[config.mk]
export PLATFORM = asap7
export DESIGN_NAME = uart_rx
export DESIGN_NICKNAME = d
export VERILOG_FILES = /design/src/rtl/uart_pkg.sv /design/src/rtl/uart_sync2.sv /design/src/rtl/uart_rx.sv
export SDC_FILE = /design/constraint.sdc
export NUM_CORES = 1
export LEC_CHECK = 0
export ABC_AREA = 1
export BUFFER_PORTS_ARGS = -buffer_cell BUFx2_ASAP7_75t_R
export CORE_MARGIN = 1
export CORE_UTILIZATION = 45
export CORNER = TC
export DETAILED_ROUTE_END_ITERATION = 16
export PLACE_DENSITY = 0.62
export SLEW_MARGIN = 10
export SYNTH_ARGS = -nofsm -noshare
export SYNTH_HDL_FRONTEND = slang
export SYNTH_SLANG_ARGS = --single-unit
[constraint.sdc]
# times in ps, capacitances in fF
create_clock -name clk -period 629 [get_ports clk]
set_input_delay 94.35 -clock clk [delete_from_list [all_inputs] [get_ports clk]]
set_output_delay 94.35 -clock clk [all_outputs]
set_load 3 [all_outputs]
[src/rtl/uart_pkg.sv]
// Shared receiver types, frame constants and baud-timing helpers for uart_rx.
// The PARITY state is only present when UART_RX_PARITY_EN is defined.
package uart_pkg;

    localparam int   DATA_BITS  = 8;
    localparam logic IDLE_LEVEL = 1'b1;
    localparam int   CNT_W      = 16;

    typedef enum logic [2:0] {
        ST_IDLE   = 3'd0,
        ST_START  = 3'd1,
        ST_DATA   = 3'd2,
`ifdef UART_RX_PARITY_EN
        ST_PARITY = 3'd3,
`endif
        ST_STOP   = 3'd4,
        ST_BREAK  = 3'd5
    } rx_state_e;

    function automatic int calc_bit_period(input int clk_freq, input int baudrate);
        return clk_freq / baudrate;
    endfunction

    function automatic int calc_half_period(input int bit_period);
        return bit_period / 2;
    endfunction

endpackage

[src/rtl/uart_sync2.sv]
// Two-flop synchronizer for a single asynchronous input bit.
// Reset value is a parameter so an idle-high line does not look like a start bit.
module uart_sync2 #(
    parameter logic RESET_VAL = 1'b1
) (
    input  logic clk_i,
    input  logic reset_i,
    input  logic d_i,
    output logic q_o
);

    logic meta_q;
    logic sync_q;

    always_ff @(posedge clk_i or posedge reset_i) begin
        if (reset_i) begin
            meta_q <= RESET_VAL;
            sync_q <= RESET_VAL;
        end else begin
            meta_q <= d_i;
            sync_q <= meta_q;
        end
    end

    assign q_o = sync_q;

endmodule

[src/rtl/uart_rx.sv]
// 8-bit UART receiver (8N1, or 8E1 when UART_RX_PARITY_EN is defined) with
// mid-bit sampling, frame/parity error pulses and break detection.
module uart_rx
    import uart_pkg::*;
#(
    parameter int CLK_FREQ = 50000000,
    parameter int BAUDRATE = 9600
) (
    input  logic       clk,
    input  logic       reset,
    input  logic       rx,
    output logic [7:0] data,
    output logic       valid,
    output logic       frame_err,
    output logic       parity_err,
    output logic       busy
);

    localparam int BIT_PERIOD  = calc_bit_period(CLK_FREQ, BAUDRATE);
    localparam int HALF_PERIOD = calc_half_period(BIT_PERIOD);

    localparam logic [CNT_W-1:0] BIT_LAST  = CNT_W'(BIT_PERIOD - 1);
    localparam logic [CNT_W-1:0] HALF_LAST = CNT_W'(HALF_PERIOD - 1);
    localparam logic [2:0]       LAST_BIT  = 3'(DATA_BITS - 1);

    if (BIT_PERIOD < 4 || BIT_PERIOD > 65535) begin : g_bad_bit_period
        $error("uart_rx: CLK_FREQ/BAUDRATE must give a bit period of 4..65535 cycles");
    end

    logic rx_s;

    uart_sync2 #(
        .RESET_VAL(IDLE_LEVEL)
    ) u_sync (
        .clk_i  (clk),
        .reset_i(reset),
        .d_i    (rx),
        .q_o    (rx_s)
    );

    // IDLE wait start | START mid-start check | DATA 8 bits LSB first | PARITY even bit | STOP check | BREAK wait high
    rx_state_e        state_q;
    logic [CNT_W-1:0] cnt_q;
    logic [2:0]       bit_idx_q;
    logic [7:0]       shift_q;
    logic [7:0]       data_q;
    logic             valid_q;
    logic             frame_err_q;
    logic             busy_q;
`ifdef UART_RX_PARITY_EN
    logic             parity_err_q;
    logic             par_bad_q;
`endif

    always_ff @(posedge clk or posedge reset) begin
        if (reset) begin
            state_q      <= ST_IDLE;
            cnt_q        <= '0;
            bit_idx_q    <= '0;
            shift_q      <= '0;
            data_q       <= 8'h00;
            valid_q      <= 1'b0;
            frame_err_q  <= 1'b0;
            busy_q       <= 1'b0;
`ifdef UART_RX_PARITY_EN
            parity_err_q <= 1'b0;
            par_bad_q    <= 1'b0;
`endif
        end else begin
            valid_q      <= 1'b0;
            frame_err_q  <= 1'b0;
`ifdef UART_RX_PARITY_EN
            parity_err_q <= 1'b0;
`endif
            case (state_q)
                ST_IDLE: begin
                    cnt_q <= '0;
                    if (!rx_s) begin
                        state_q <= ST_START;
                        busy_q  <= 1'b1;
`ifdef UART_RX_PARITY_EN
                        par_bad_q <= 1'b0;
`endif
                    end
                end

                ST_START: begin
                    if (cnt_q == HALF_LAST) begin
                        cnt_q     <= '0;
                        bit_idx_q <= '0;
                        if (!rx_s) begin
                            state_q <= ST_DATA;
                        end else begin
                            state_q <= ST_IDLE;
                            busy_q  <= 1'b0;
                        end
                    end else begin
                        cnt_q <= cnt_q + 1'b1;
                    end
                end

                ST_DATA: begin
                    if (cnt_q == BIT_LAST) begin
                        cnt_q     <= '0;
                        shift_q   <= {rx_s, shift_q[7:1]};
                        bit_idx_q <= bit_idx_q + 3'd1;
                        if (bit_idx_q == LAST_BIT) begin
`ifdef UART_RX_PARITY_EN
                            state_q <= ST_PARITY;
`else
                            state_q <= ST_STOP;
`endif
                        end
                    end else begin
                        cnt_q <= cnt_q + 1'b1;
                    end
                end

`ifdef UART_RX_PARITY_EN
                ST_PARITY: begin
                    if (cnt_q == BIT_LAST) begin
                        cnt_q     <= '0;
                        par_bad_q <= (rx_s != ^shift_q);
                        state_q   <= ST_STOP;
                    end else begin
                        cnt_q <= cnt_q + 1'b1;
                    end
                end
`endif

                ST_STOP: begin
                    if (cnt_q == BIT_LAST) begin
                        cnt_q <= '0;
                        if (rx_s) begin
`ifdef UART_RX_PARITY_EN
                            if (par_bad_q) begin
                                parity_err_q <= 1'b1;
                            end else begin
                                data_q  <= shift_q;
                                valid_q <= 1'b1;
                            end
`else
                            data_q  <= shift_q;
                            valid_q <= 1'b1;
`endif
                            state_q <= ST_IDLE;
                            busy_q  <= 1'b0;
                        end else begin
                            // Held-low stop bit: park in BREAK so the low line is not seen as a new start.
                            frame_err_q <= 1'b1;
`ifdef UART_RX_PARITY_EN
                            parity_err_q <= par_bad_q;
`endif
                            state_q <= ST_BREAK;
                        end
                    end else begin
                        cnt_q <= cnt_q + 1'b1;
                    end
                end

                ST_BREAK: begin
                    cnt_q <= '0;
                    if (rx_s) begin
                        state_q <= ST_IDLE;
                        busy_q  <= 1'b0;
                    end
                end

                default: begin
                    state_q <= ST_IDLE;
                    cnt_q   <= '0;
                    busy_q  <= 1'b0;
                end
            endcase
        end
    end

    assign data      = data_q;
    assign valid     = valid_q;
    assign frame_err = frame_err_q;
    assign busy      = busy_q;
`ifdef UART_RX_PARITY_EN
    assign parity_err = parity_err_q;
`else
    assign parity_err = 1'b0;
`endif

endmodule

[Word-level counts from Yosys, hierarchy flattened]
Index checks and enable logic that the tools add are counted.
Cells by class
  equal/unequal tests: 13
  mux-type cells: 26
  $add $sub $neg: 2
  reductions and logical operators: 8
  bitwise operators: 1
Operators by type and width (count)
  16-bit two-way mux: 2
  16-bit case mux with 2 select lines: 1
  3-bit two-way mux: 9
  16-bit by 1-bit adder with 16-bit output (second input constant): 1
  16-bit by 12-bit == test with 1-bit output (second input constant): 1
  16-bit by 13-bit == test with 1-bit output (second input constant): 1
  3-bit case mux with 5 select lines: 1
  1-bit two-way mux: 10
  2-bit != test (second input constant): 5
  3-bit == test (second input constant): 3
  3-bit case mux with 2 select lines: 1
  3-bit AND reduction: 2
  6-bit AND reduction: 1
  1-bit case mux with 5 select lines: 1
  4-bit AND reduction: 1
  3-bit by 1-bit adder with 3-bit output (second input constant): 1
  3-bit by 1-bit == test with 1-bit output (second input constant): 1
  3-bit by 2-bit == test with 1-bit output (second input constant): 1
  3-bit zero test: 1
  2-bit two-way mux: 1
  2-bit by 1-bit != test with 1-bit output (second input constant): 1
  2-bit AND reduction: 1
  2-bit nonzero test: 1
  2-bit OR reduction: 1
  1-bit NOT: 1
Storage, ports and cells
  logic and storage cells: 60
  register bits after elaboration: 43
  bits of input ports: 3
  output and inout port bits: 12

[Logic depth before layout (Yosys ltp)]
Gate-level depths: netlist of run 1.
  word-level depth: 4
  depth in mapped cells: 9
  gate-level depth less buffers: 9

[By module]
A second synthesis of run 1 with hierarchy kept.
Second synthesis, totals
  cells, all modules: 266
  area total of the unflattened synthesis: 38.010 µm²
By module, submodules not included
  uart_rx: cells an instance 260, sequential area each 15.542 µm², instances 1, area an instance 36.989 µm²
  uart_sync2: cells an instance 6, sequential area each 0.758 µm², instances 1, area an instance 1.021 µm²

[Worst setup path before layout of run 1]
OpenSTA, ideal clock, no wires.
  path kind: reg2reg
  from: register cnt_q[8]
  to: register cnt_q[2]
  path buffers: 1
  library setup time: 27.0 ps
  stages on the path, launching flop included: 9
  setup slack: 329.1 ps
  required time: 602.0 ps
  data arrival time: 273.0 ps
  period minus slack after synthesis: 299.9 ps
  path through: DFFASRHQNx1 -> NAND2x2 -> NOR2x2 -> NAND2x2 -> INVx2 -> AOI21x1 -> NOR2x2 -> BUFx12f -> NOR3x2
On the way
  cells in the longest elaborated chain, start to end: 3
  elaborated cells between the ends (all ways): 5
  classes of those cells: eq/ne (2); mux (3)
Ends and longest elaborated chain
  from (decl): line uart_rx.sv:43  | logic [CNT_W-1:0] cnt_q;
  from (signal assigned): line uart_rx.sv:98  | cnt_q <= cnt_q + 1'b1;
  from (signal assigned): line uart_rx.sv:115  | cnt_q <= cnt_q + 1'b1;
  from (signal assigned): line uart_rx.sv:157  | cnt_q <= cnt_q + 1'b1;
  16-bit by 12-bit == test with 1-bit output / 16-bit by 13-bit == test with 1-bit output (equally long branches): line uart_rx.sv:88, uart_rx.sv:103, uart_rx.sv:132
  16-bit two-way mux (on tied branches): line uart_rx.sv:88, uart_rx.sv:103, uart_rx.sv:132
  16-bit case mux with 2 select lines (*): line uart_rx.sv:75  | case (state_q)
Mark *: on every way between the ends. The rest lies on a longest branch, timed or not.
A chain may end at the register's enable or synchronous reset.

[Worst setup path after layout of run 1]
  from: register cnt_q[8]
  to: register cnt_q[3]
The elaborated chain is that of the path after synthesis.

==> impl_metrics.toml, run 1 <==
[placement]
routabilityCongestion = 0.521
place_area_um2 = 43.8
hpwl_um = 444
post-place-ws_ps = 292
port_buffers = 13

[timing]
fmaxAchievable_mhz = 2870
hold_violations = 0
final.min_clock_period_ps = 349
slew_headroom_pct = 41.1
period_share_pct = 55.4
setup_viol = 0
maxSlewViolCount = 0
rsz0062_at_grt = "no"
whs_ps = 31.5
setup_ws_ps = 280
clock_skew_ps = 7.50
fin_setup_tns_ps = 0
worst_pin_slew_ps = 189

[floorplanning]
coreArea_um2 = 85.8
die_w_um = 11.4
boundaryPins = 15
initial_core_util_pct = 46.2
die_h_um = 11.4
die-area_um2 = 130
rows = 34

[global_routing]
grt_pass1_wl_mm = 1.01
grt_max_degree = 44
grtUsageTotal_pct = 6.15
grt_pass1_vias = 2136
grt_overflow = 0

[power_and_ir_drop]
power.total_uw = 96.9
power_leakage_uw = 0.0330
p_per_area_nw_per_um2 = 2180
ir_worst_vdd_mv = 0.784

[yosys]
synth_compound_area_share_pct = 12.2
synth.top_cell.area_share_pct = 41.1
ys_seq_area_share_pct = 41.1
ys_warn_count = 1
ys_top_cells_by_area = "DFFASRHQNx1 (41%), NOR2x1 (11%), INVx1 (5.5%), NAND2x1 (5.5%), AO21x1 (4.9%)"
post_synth_inst_count = 289
synth_comb_area_leader = "simple AND/OR/NAND/NOR gates"
synth_area_leader_cell = "DFFASRHQNx1"
synth-simple-area-share_pct = 35.8
synth_seq_cells = 43
synth_area_um2 = 39.6
synth.avg_cell_area_um2 = 0.137
synth_fa_ha_area_share_pct = 0
ys_types = 31
synth_xor_area_share_pct = 2.83

[cells_and_area]
antenna_cells = 0
seq_area_um2 = 16.3
final.fill_count = 472
final_area_um2 = 44.5
multi_input_area_um2 = 20.1
layout_common_cells = "INVx1 (49), NOR2x1 (49), DFFASRHQNx1 (43), TIEHIx1 (43), NAND2x1 (25)"
drive_gt1_share_pct = 19.3
area_delta_synth_final_pct = 12.3
nNetsFinal = 349

[detailed_routing]
first_pass_iters = 5
num_vias = 2295
ant_nets = 0
wl_m2_um = 255
drc = 0
dr_wl_m4_um = 33
vias_per_cell = 5.53
wl_per_cell_um = 1.41
m3_length_um = 283
drt_iter0_markers = 78
wl_um = 584
top_layer = "M5"

[worst_hold_path]
hold_class = "in -> reg"
hp-start = "rx"

[cts]
cts_root_buffer = "BUFx2"
clock_tree.buffer_depth = 2
cts_hold_buf = 0
post_cts_resized = 0
cts-htree-levels = 2
numCtsBuffers = 5
cts_tree = "built"
cts.sinks = 43
postCtsSetupBuffers = 0
clk_pin_slew_worst_paths_ps = 45
clock_latency_ps = 57

[setup_path]
r2r-start = "cnt_q[8]"
worstPathArrival_ps = 384
critPathCaptureType = "flop"
critPathRequiredTime_ps = 664
startpoint = "cnt_q[8]"
cp-start-kind = "flop"
crit_type = "reg -> reg"
crit_fanout = 13

[job]
cap_violations = 0

[outcome]
outcome = "completed"
per-stage QoR:
stage | util, % | std cells
final | 51.9 | 415
after CTS | 51.9 | 415
after global placement | 51.0 | 407
after global routing | 51.9 | 415
after detailed placement | 51.0 | 407
after floorplan | - | 331
cell type report:
cell class / count / area share (%)
Clock buffer: 6 / 1.28
Clock inverter: 2 / 0.393
Inverter: 54 / 5.54
Multi-Input combinational cell: 185 / 45.2
Sequential cell: 43 / 36.6
Tap cell: 68 / 4.46
Tie cell: 44 / 4.33
Timing Repair Buffer: 13 / 2.13
final timing paths:
kind                                  to  slack (ps)  cells after the start
max                             cnt_q[3]         280                      7
min                        u_sync.meta_q          31                      1
max reg2reg                     cnt_q[3]         280                      7
min reg2reg                   u_sync.q_o          44                      1
max in group asynchronous     u_sync.q_o         471                      2
min in group asynchronous      cnt_q[15]          73                      2
sequential cells by signal (all words and copies together) (netlist names):
register and count:
shift_q 8, frame_err 1, valid 1, busy 1
u_sync.meta_q 1, state_q 3, data 8, bit_idx_q 3
cnt_q 16, u_sync.q_o 1
power breakdown:
part,internal [uW],switching (uW),total [uW]
logic,0.616,4.54,5.18
clock network,16.5,28.6,45.1
registers,46.4,0.231,46.6
cell families (layout without fill, tap and decap cells):
group / count (synthesis) / count (layout)
other: 2 / 44
XOR/XNOR: 7 / 7
AO/OA/AOI/OAI: 47 / 47
AND/OR/NAND/NOR: 131 / 131
flip-flops: 43 / 43
buffers and inverters: 59 / 75
Yosys cell counts, drive strengths merged:
cell,instances
AND2,10
AND3,8
AND4,1
AND5,1
AO21,22
AOI21,12
AOI22,1
BUF,5
DFFASRHQN,43
INV,54
NAND2,31
NAND3,8
NOR2,60
NOR3,9
OA21,2
OAI21,10
OR2,1
OR4,2
TIEHI,1
TIELO,1
XNOR2,1
XOR2,6
routing by layer:
layer / vias to the layer above / track usage [%]
M7: - / 0
M6: 0 / 0
M1: 954 / -
M4: 10 / 1.72
M3: 70 / 11.7
M5: 0 / 1.42
M2: 1261 / 15.3
critical path: stages (launching register included):
cell         delay [ps]
DFFASRHQNx1          90
NAND2x2              26
NOR2x2               20
NAND2x2              20
INVx2                 9
AOI21x1              48
NOR2x2               80
AOI21x1              27
No activity file was read; power rests on OpenSTA's default activity.
==> inputs of run 2 (changes only) <==
clock period = 350 ps   (was 629 ps; I/O delays follow)
==> run 2 against run 1 <==
Combinational power is 89% higher. Hold slack worse by 28 ps. Global-route usage hardly changed. Largest power group unchanged. First-iteration DRC count is 45% lower. Clock skew is 1.1 ps lower. Setup slack worse by 240 ps. Clock power is 67% higher. Core utilization is 0.56 points higher. Critical path depth is 1 lower. Fmax is 12% higher. Sequential share of layout area is 0.39 points lower. Power is 74% higher.
==> impl_metrics.toml, run 2 (same netlist as run 1, synthesis figures left out) <==
[setup_path]
reg2reg_depth = 6
cp-start-kind = "flop"
crit_type = "reg -> reg"
critPathRequiredTime_ps = 391
worstPathArrival_ps = 353
crit_fanout = 6
critPathCaptureType = "flop"

[floorplanning]
boundaryPins = 15
die-area_um2 = 130
die_w_um = 11.4
rows = 34
die_h_um = 11.4
initial_core_util_pct = 46.2
coreArea_um2 = 85.8

[timing]
whs_ps = 3.95
hold_violations = 0
final.min_clock_period_ps = 312
period_share_pct = 89.1
setup_viol = 0
fin_setup_tns_ps = 0
rsz0062_at_grt = "no"
setup_ws_ps = 38.0
clock_skew_ps = 6.42
slew_headroom_pct = 64.0
worst_pin_slew_ps = 115
maxSlewViolCount = 0
fmaxAchievable_mhz = 3210

[power_and_ir_drop]
p_per_area_nw_per_um2 = 3750
power_leakage_uw = 0.0340
ir_worst_vdd_mv = 1.69

[cells_and_area]
final_area_um2 = 45.0
drive_gt1_share_pct = 20.7
seq_area_um2 = 16.3
area_delta_synth_final_pct = 13.5
nNetsFinal = 355
antenna_cells = 0
multi_input_area_um2 = 20.1
layout_common_cells = "INVx1 (49), NOR2x1 (49), DFFASRHQNx1 (43), TIEHIx1 (43), NAND2x1 (25)"
final.fill_count = 518
top_register = "cnt_q"
largest_reg_flops = 16

[cts]
clk_pin_slew_worst_paths_ps = 44
cts.sinks = 43
post_cts_resized = 0
numCtsBuffers = 5
cts_root_buffer = "BUFx2"
clock_latency_ps = 58
clock_tree.buffer_depth = 2
cts-htree-levels = 2
cts_tree = "built"
postCtsSetupBuffers = 0

[detailed_routing]
num_vias = 2351
wl_per_cell_um = 1.39
first_pass_iters = 2
ant_nets = 0
vias_per_cell = 5.58
drc = 0
drt_iter0_markers = 43
wl_um = 585

[job]
cap_violations = 0

[global_routing]
grt_pass1_wl_mm = 1.02
grtUsageTotal_pct = 6.15
grt_max_degree = 26
grt_overflow = 0
grt_pass1_vias = 2289

[placement]
hpwl_um = 452
port_buffers = 13
place_area_um2 = 44.3
routabilityCongestion = 0.566
post-place-ws_ps = 43.8

[worst_hold_path]
hold_class = "in -> reg"
hold_depth = 2

[outcome]
outcome = "completed"
run 2: timing repair:
| action | in CTS | in global routing |
|---|---|---|
| hold endpoints to repair | 1 | 0 |
| endpoints found under the setup margin | 0 | 0 |
| hold buffers | 1 | 0 |
run 2: layout make-up:
type / instances / area share (%)
Multi-Input combinational cell: 185 / 44.8
Sequential cell: 43 / 36.2
Inverter: 54 / 5.48
Tap cell: 68 / 4.41
Tie cell: 44 / 4.28
Timing Repair Buffer: 19 / 3.37
Clock buffer: 5 / 0.810
Clock inverter: 3 / 0.648
run 2: power breakdown:
group	internal (uW)	switching, uW
combinational	1.47	8.30
sequential	83.3	0.420
clock	19.7	55.5
run 2: per-stage QoR:
stage	std cells	util [%]	total power (uW)
after detailed placement	412	51.6	96.7
after CTS	421	52.4	170
after global routing	421	52.4	174
after floorplan	331	-	95.4
after global placement	412	51.6	96.7
final	421	52.4	169
run 2: critical path, cell delays in order (launching register included):
cell and delay [ps]:
DFFASRHQNx1 82, NOR3x1 50, NAND3x1 43, NOR2x1 47, NAND2x1 26, XNOR2x2 39
NOR2x1 10
run 2: routing by layer:
metal | part of all wire, % | routed length [um] | global-route usage, % | up-vias
M7 | 0 | 0 | 0 | -
M6 | 0 | 0 | 0 | 0
M5 | 1.9 | 11 | 1.42 | 0
M4 | 5.1 | 30 | 1.63 | 9
M3 | 50 | 290 | 12.6 | 61
M2 | 43 | 253 | 14.4 | 1315
M1 | - | - | - | 966
run 2: path summary, 6_finish.rpt:
check | startpoint | end | slack, ps
worst max-delay path | cnt_q[2] | cnt_q[8] | 38
worst min-delay path | rx | u_sync.meta_q | 4
worst max register to register | cnt_q[2] | cnt_q[8] | 38
worst min register to register | u_sync.meta_q | u_sync.q_o | 45
max in group asynchronous | reset | shift_q[6] | 250
min in group asynchronous | reset | cnt_q[7] | 11
==> inputs of run 3 (changes only) <==
PLACE_DENSITY = 0.64   (was 0.62)
SLEW_MARGIN = 20   (was 10)
clock period = 280 ps   (was 350 ps; I/O delays follow)
==> run 3 against run 2 <==
Routed wire length is 8.2% higher. Sequential cell count unchanged. Clock power rose by 21%. Count of clock-buffer cells in the layout did not move. Highest routed layer unchanged.
==> impl_metrics.toml, run 3 (same netlist as run 1, synthesis figures left out) <==
[outcome]
outcome = "completed"

[setup_path]
crit_family = "simple AND/OR/NAND/NOR gates"
r2r-start = "cnt_q[1]"
critPathBufInv = 1
worstPathArrival_ps = 313
r2r-end = "cnt_q[15]"
cp_cell_sequence = "NOR2x2, NAND2x2, NOR2x1, AOI21x1, NOR2x2, BUFx6f, AOI21x1"
crit_type = "reg -> reg"
crit_path_top_delay_cell = "DFFASRHQNx1"
slowest_delay_ps = 87
reg2reg_depth = 7
rrSetupSlack_ps = 6
cp-start-kind = "flop"
critPathRequiredTime_ps = 319
critPathCaptureType = "flop"
crit_fanout = 7

[cts]
cts.sinks = 43
clk_pin_slew_worst_paths_ps = 43
cts_root_buffer = "BUFx2"
numCtsBuffers = 5
clock_tree.buffer_depth = 2
cts-htree-levels = 2
clock_latency_ps = 57
cts_tree = "built"

[cells_and_area]
mostFrequentLayoutCell = "NOR2x1"
largest_reg_flops = 16
stdcell_count = 463
layout_common_cells = "NOR2x1 (47), INVx1 (44), DFFASRHQNx1 (43), TIEHIx1 (43), BUFx3 (39)"
final.fill_count = 479
area_delta_synth_final_pct = 24.5
nNetsFinal = 397
antenna_cells = 0
top_register = "cnt_q"
drive_gt1_share_pct = 31.6

[detailed_routing]
first_pass_iters = 2
ant_nets = 0
m3_length_um = 328
drt_iter0_markers = 52
vias_per_cell = 5.52
top_layer = "M5"
wl_m2_um = 251
wl_um = 633
dr_wl_m4_um = 43
wl_per_cell_um = 1.37
drc = 0
num_vias = 2558

[floorplanning]
die_h_um = 11.4
rows = 34
die_w_um = 11.4
boundaryPins = 15
die-area_um2 = 130
coreArea_um2 = 85.8
initial_core_util_pct = 46.2

[global_routing]
grt_max_degree = 24
grtUsageTotal_pct = 6.49
grt_pass1_vias = 2344
grt_pass1_wl_mm = 1.07
grt_overflow = 0

[timing]
fmaxAchievable_mhz = 3650
clock_skew_ps = 5.75
final.min_clock_period_ps = 274
slew_headroom_pct = 68.5
setup_viol = 0
fin_setup_tns_ps = 0
maxSlewViolCount = 0
worst_pin_slew_ps = 101
rsz0062_at_grt = "yes"
hold_violations = 0
period_share_pct = 97.8

[worst_hold_path]
hold_depth = 3
min_to = "u_sync.meta_q"
hp-start = "rx"
hold_class = "in -> reg"

[placement]
hpwl_um = 493
port_buffers = 13
dpl.cell_count = 435
routabilityCongestion = 0.565

[job]
cap_violations = 0

[power_and_ir_drop]
power_leakage_uw = 0.0434
p_int_uw = 131
clkPwrFrac_pct = 43.5
power_frac_seq_pct = 50.0
power_switching_uw = 77.4
p_sw_share_pct = 37.1
ir_worst_vdd_mv = 1.77
power.total_uw = 209
p_per_area_nw_per_um2 = 4230
p_comb_share_pct = 6.6
-- run 3: per-layer routing --
metal	global-route usage (%)	up-vias
M6	0	0
M1	-	1050
M4	1.72	9
M3	13.3	91
M5	1.52	0
M7	0	-
M2	15.2	1408
-- run 3: power groups by stage --
stage / Combinational (uW) / Clock (uW) / Sequential [uW]
global placement: 13.0 / 0 / 109
CTS: 13.6 / 93.9 / 104
detailed placement: 13.0 / 0 / 109
floorplan: 10.3 / 0 / 109
finish: 13.7 / 90.7 / 104
global route: 15.0 / 98.8 / 104
-- run 3: what timing repair did --
action / in CTS / in global routing
hold buffers: 3 / 0
resized for setup: 2 / 7
setup buffers: 1 / 15
gates cloned: 1 / 0
endpoints found under the setup margin: 15 / 36
pin swaps: 2 / 16
hold endpoints to repair: 19 / 0
-- run 3: worst max-delay path by stage --
| stage | start | endpoint | slack (ps) | cells past startpoint |
|---|---|---|---|---|
| 4_1_cts | cnt_q[0] | cnt_q[15] | -1 | 7 |
| 6_report | cnt_q[1] | cnt_q[15] | 6 | 7 |
| 3_5_place_dp | state_q[0] | cnt_q[15] | 3 | 7 |
| 5_1_grt | cnt_q[13] | cnt_q[15] | -6 | 8 |
| 3_3_place_gp | cnt_q[13] | cnt_q[13] | 6 | 8 |
| 2_1_floorplan | cnt_q[7] | cnt_q[2] | -16 | 8 |
-- run 3: worst register-to-register path, stage delays in order (launching register included) --
cell	delay, ps
DFFASRHQNx1	87
NOR2x2	30
NAND2x2	19
NOR2x1	16
AOI21x1	32
NOR2x2	28
BUFx6f	29
AOI21x1	16
-- run 3: cell type report --
class	instances	area, um^2	share of cell area [%]
clock inverters	3	0.292	0.591
inverters	54	2.54	5.14
clock buffers	5	0.365	0.739
tie cells	44	1.92	3.90
well taps	68	1.98	4.02
flip-flops and latches	43	16.3	33.0
repair buffers	60	5.31	10.8
multi-input cells	186	20.6	41.8
-- run 3: through the flow --
stage / hold WS [ps] / worst slack (ps) / utilization (%) / instance area [um^2]
global placement: 47.1 / 5.54 / 54.2 / 46.5
floorplan: 31.6 / -15.6 / - / 41.6
CTS: 7.80 / -1.32 / 55.5 / 47.6
global route: 5.54 / -6.32 / 57.5 / 49.4
detailed placement: 47.1 / 2.81 / 54.2 / 46.5
finish: 10.8 / 6.19 / 57.5 / 49.4
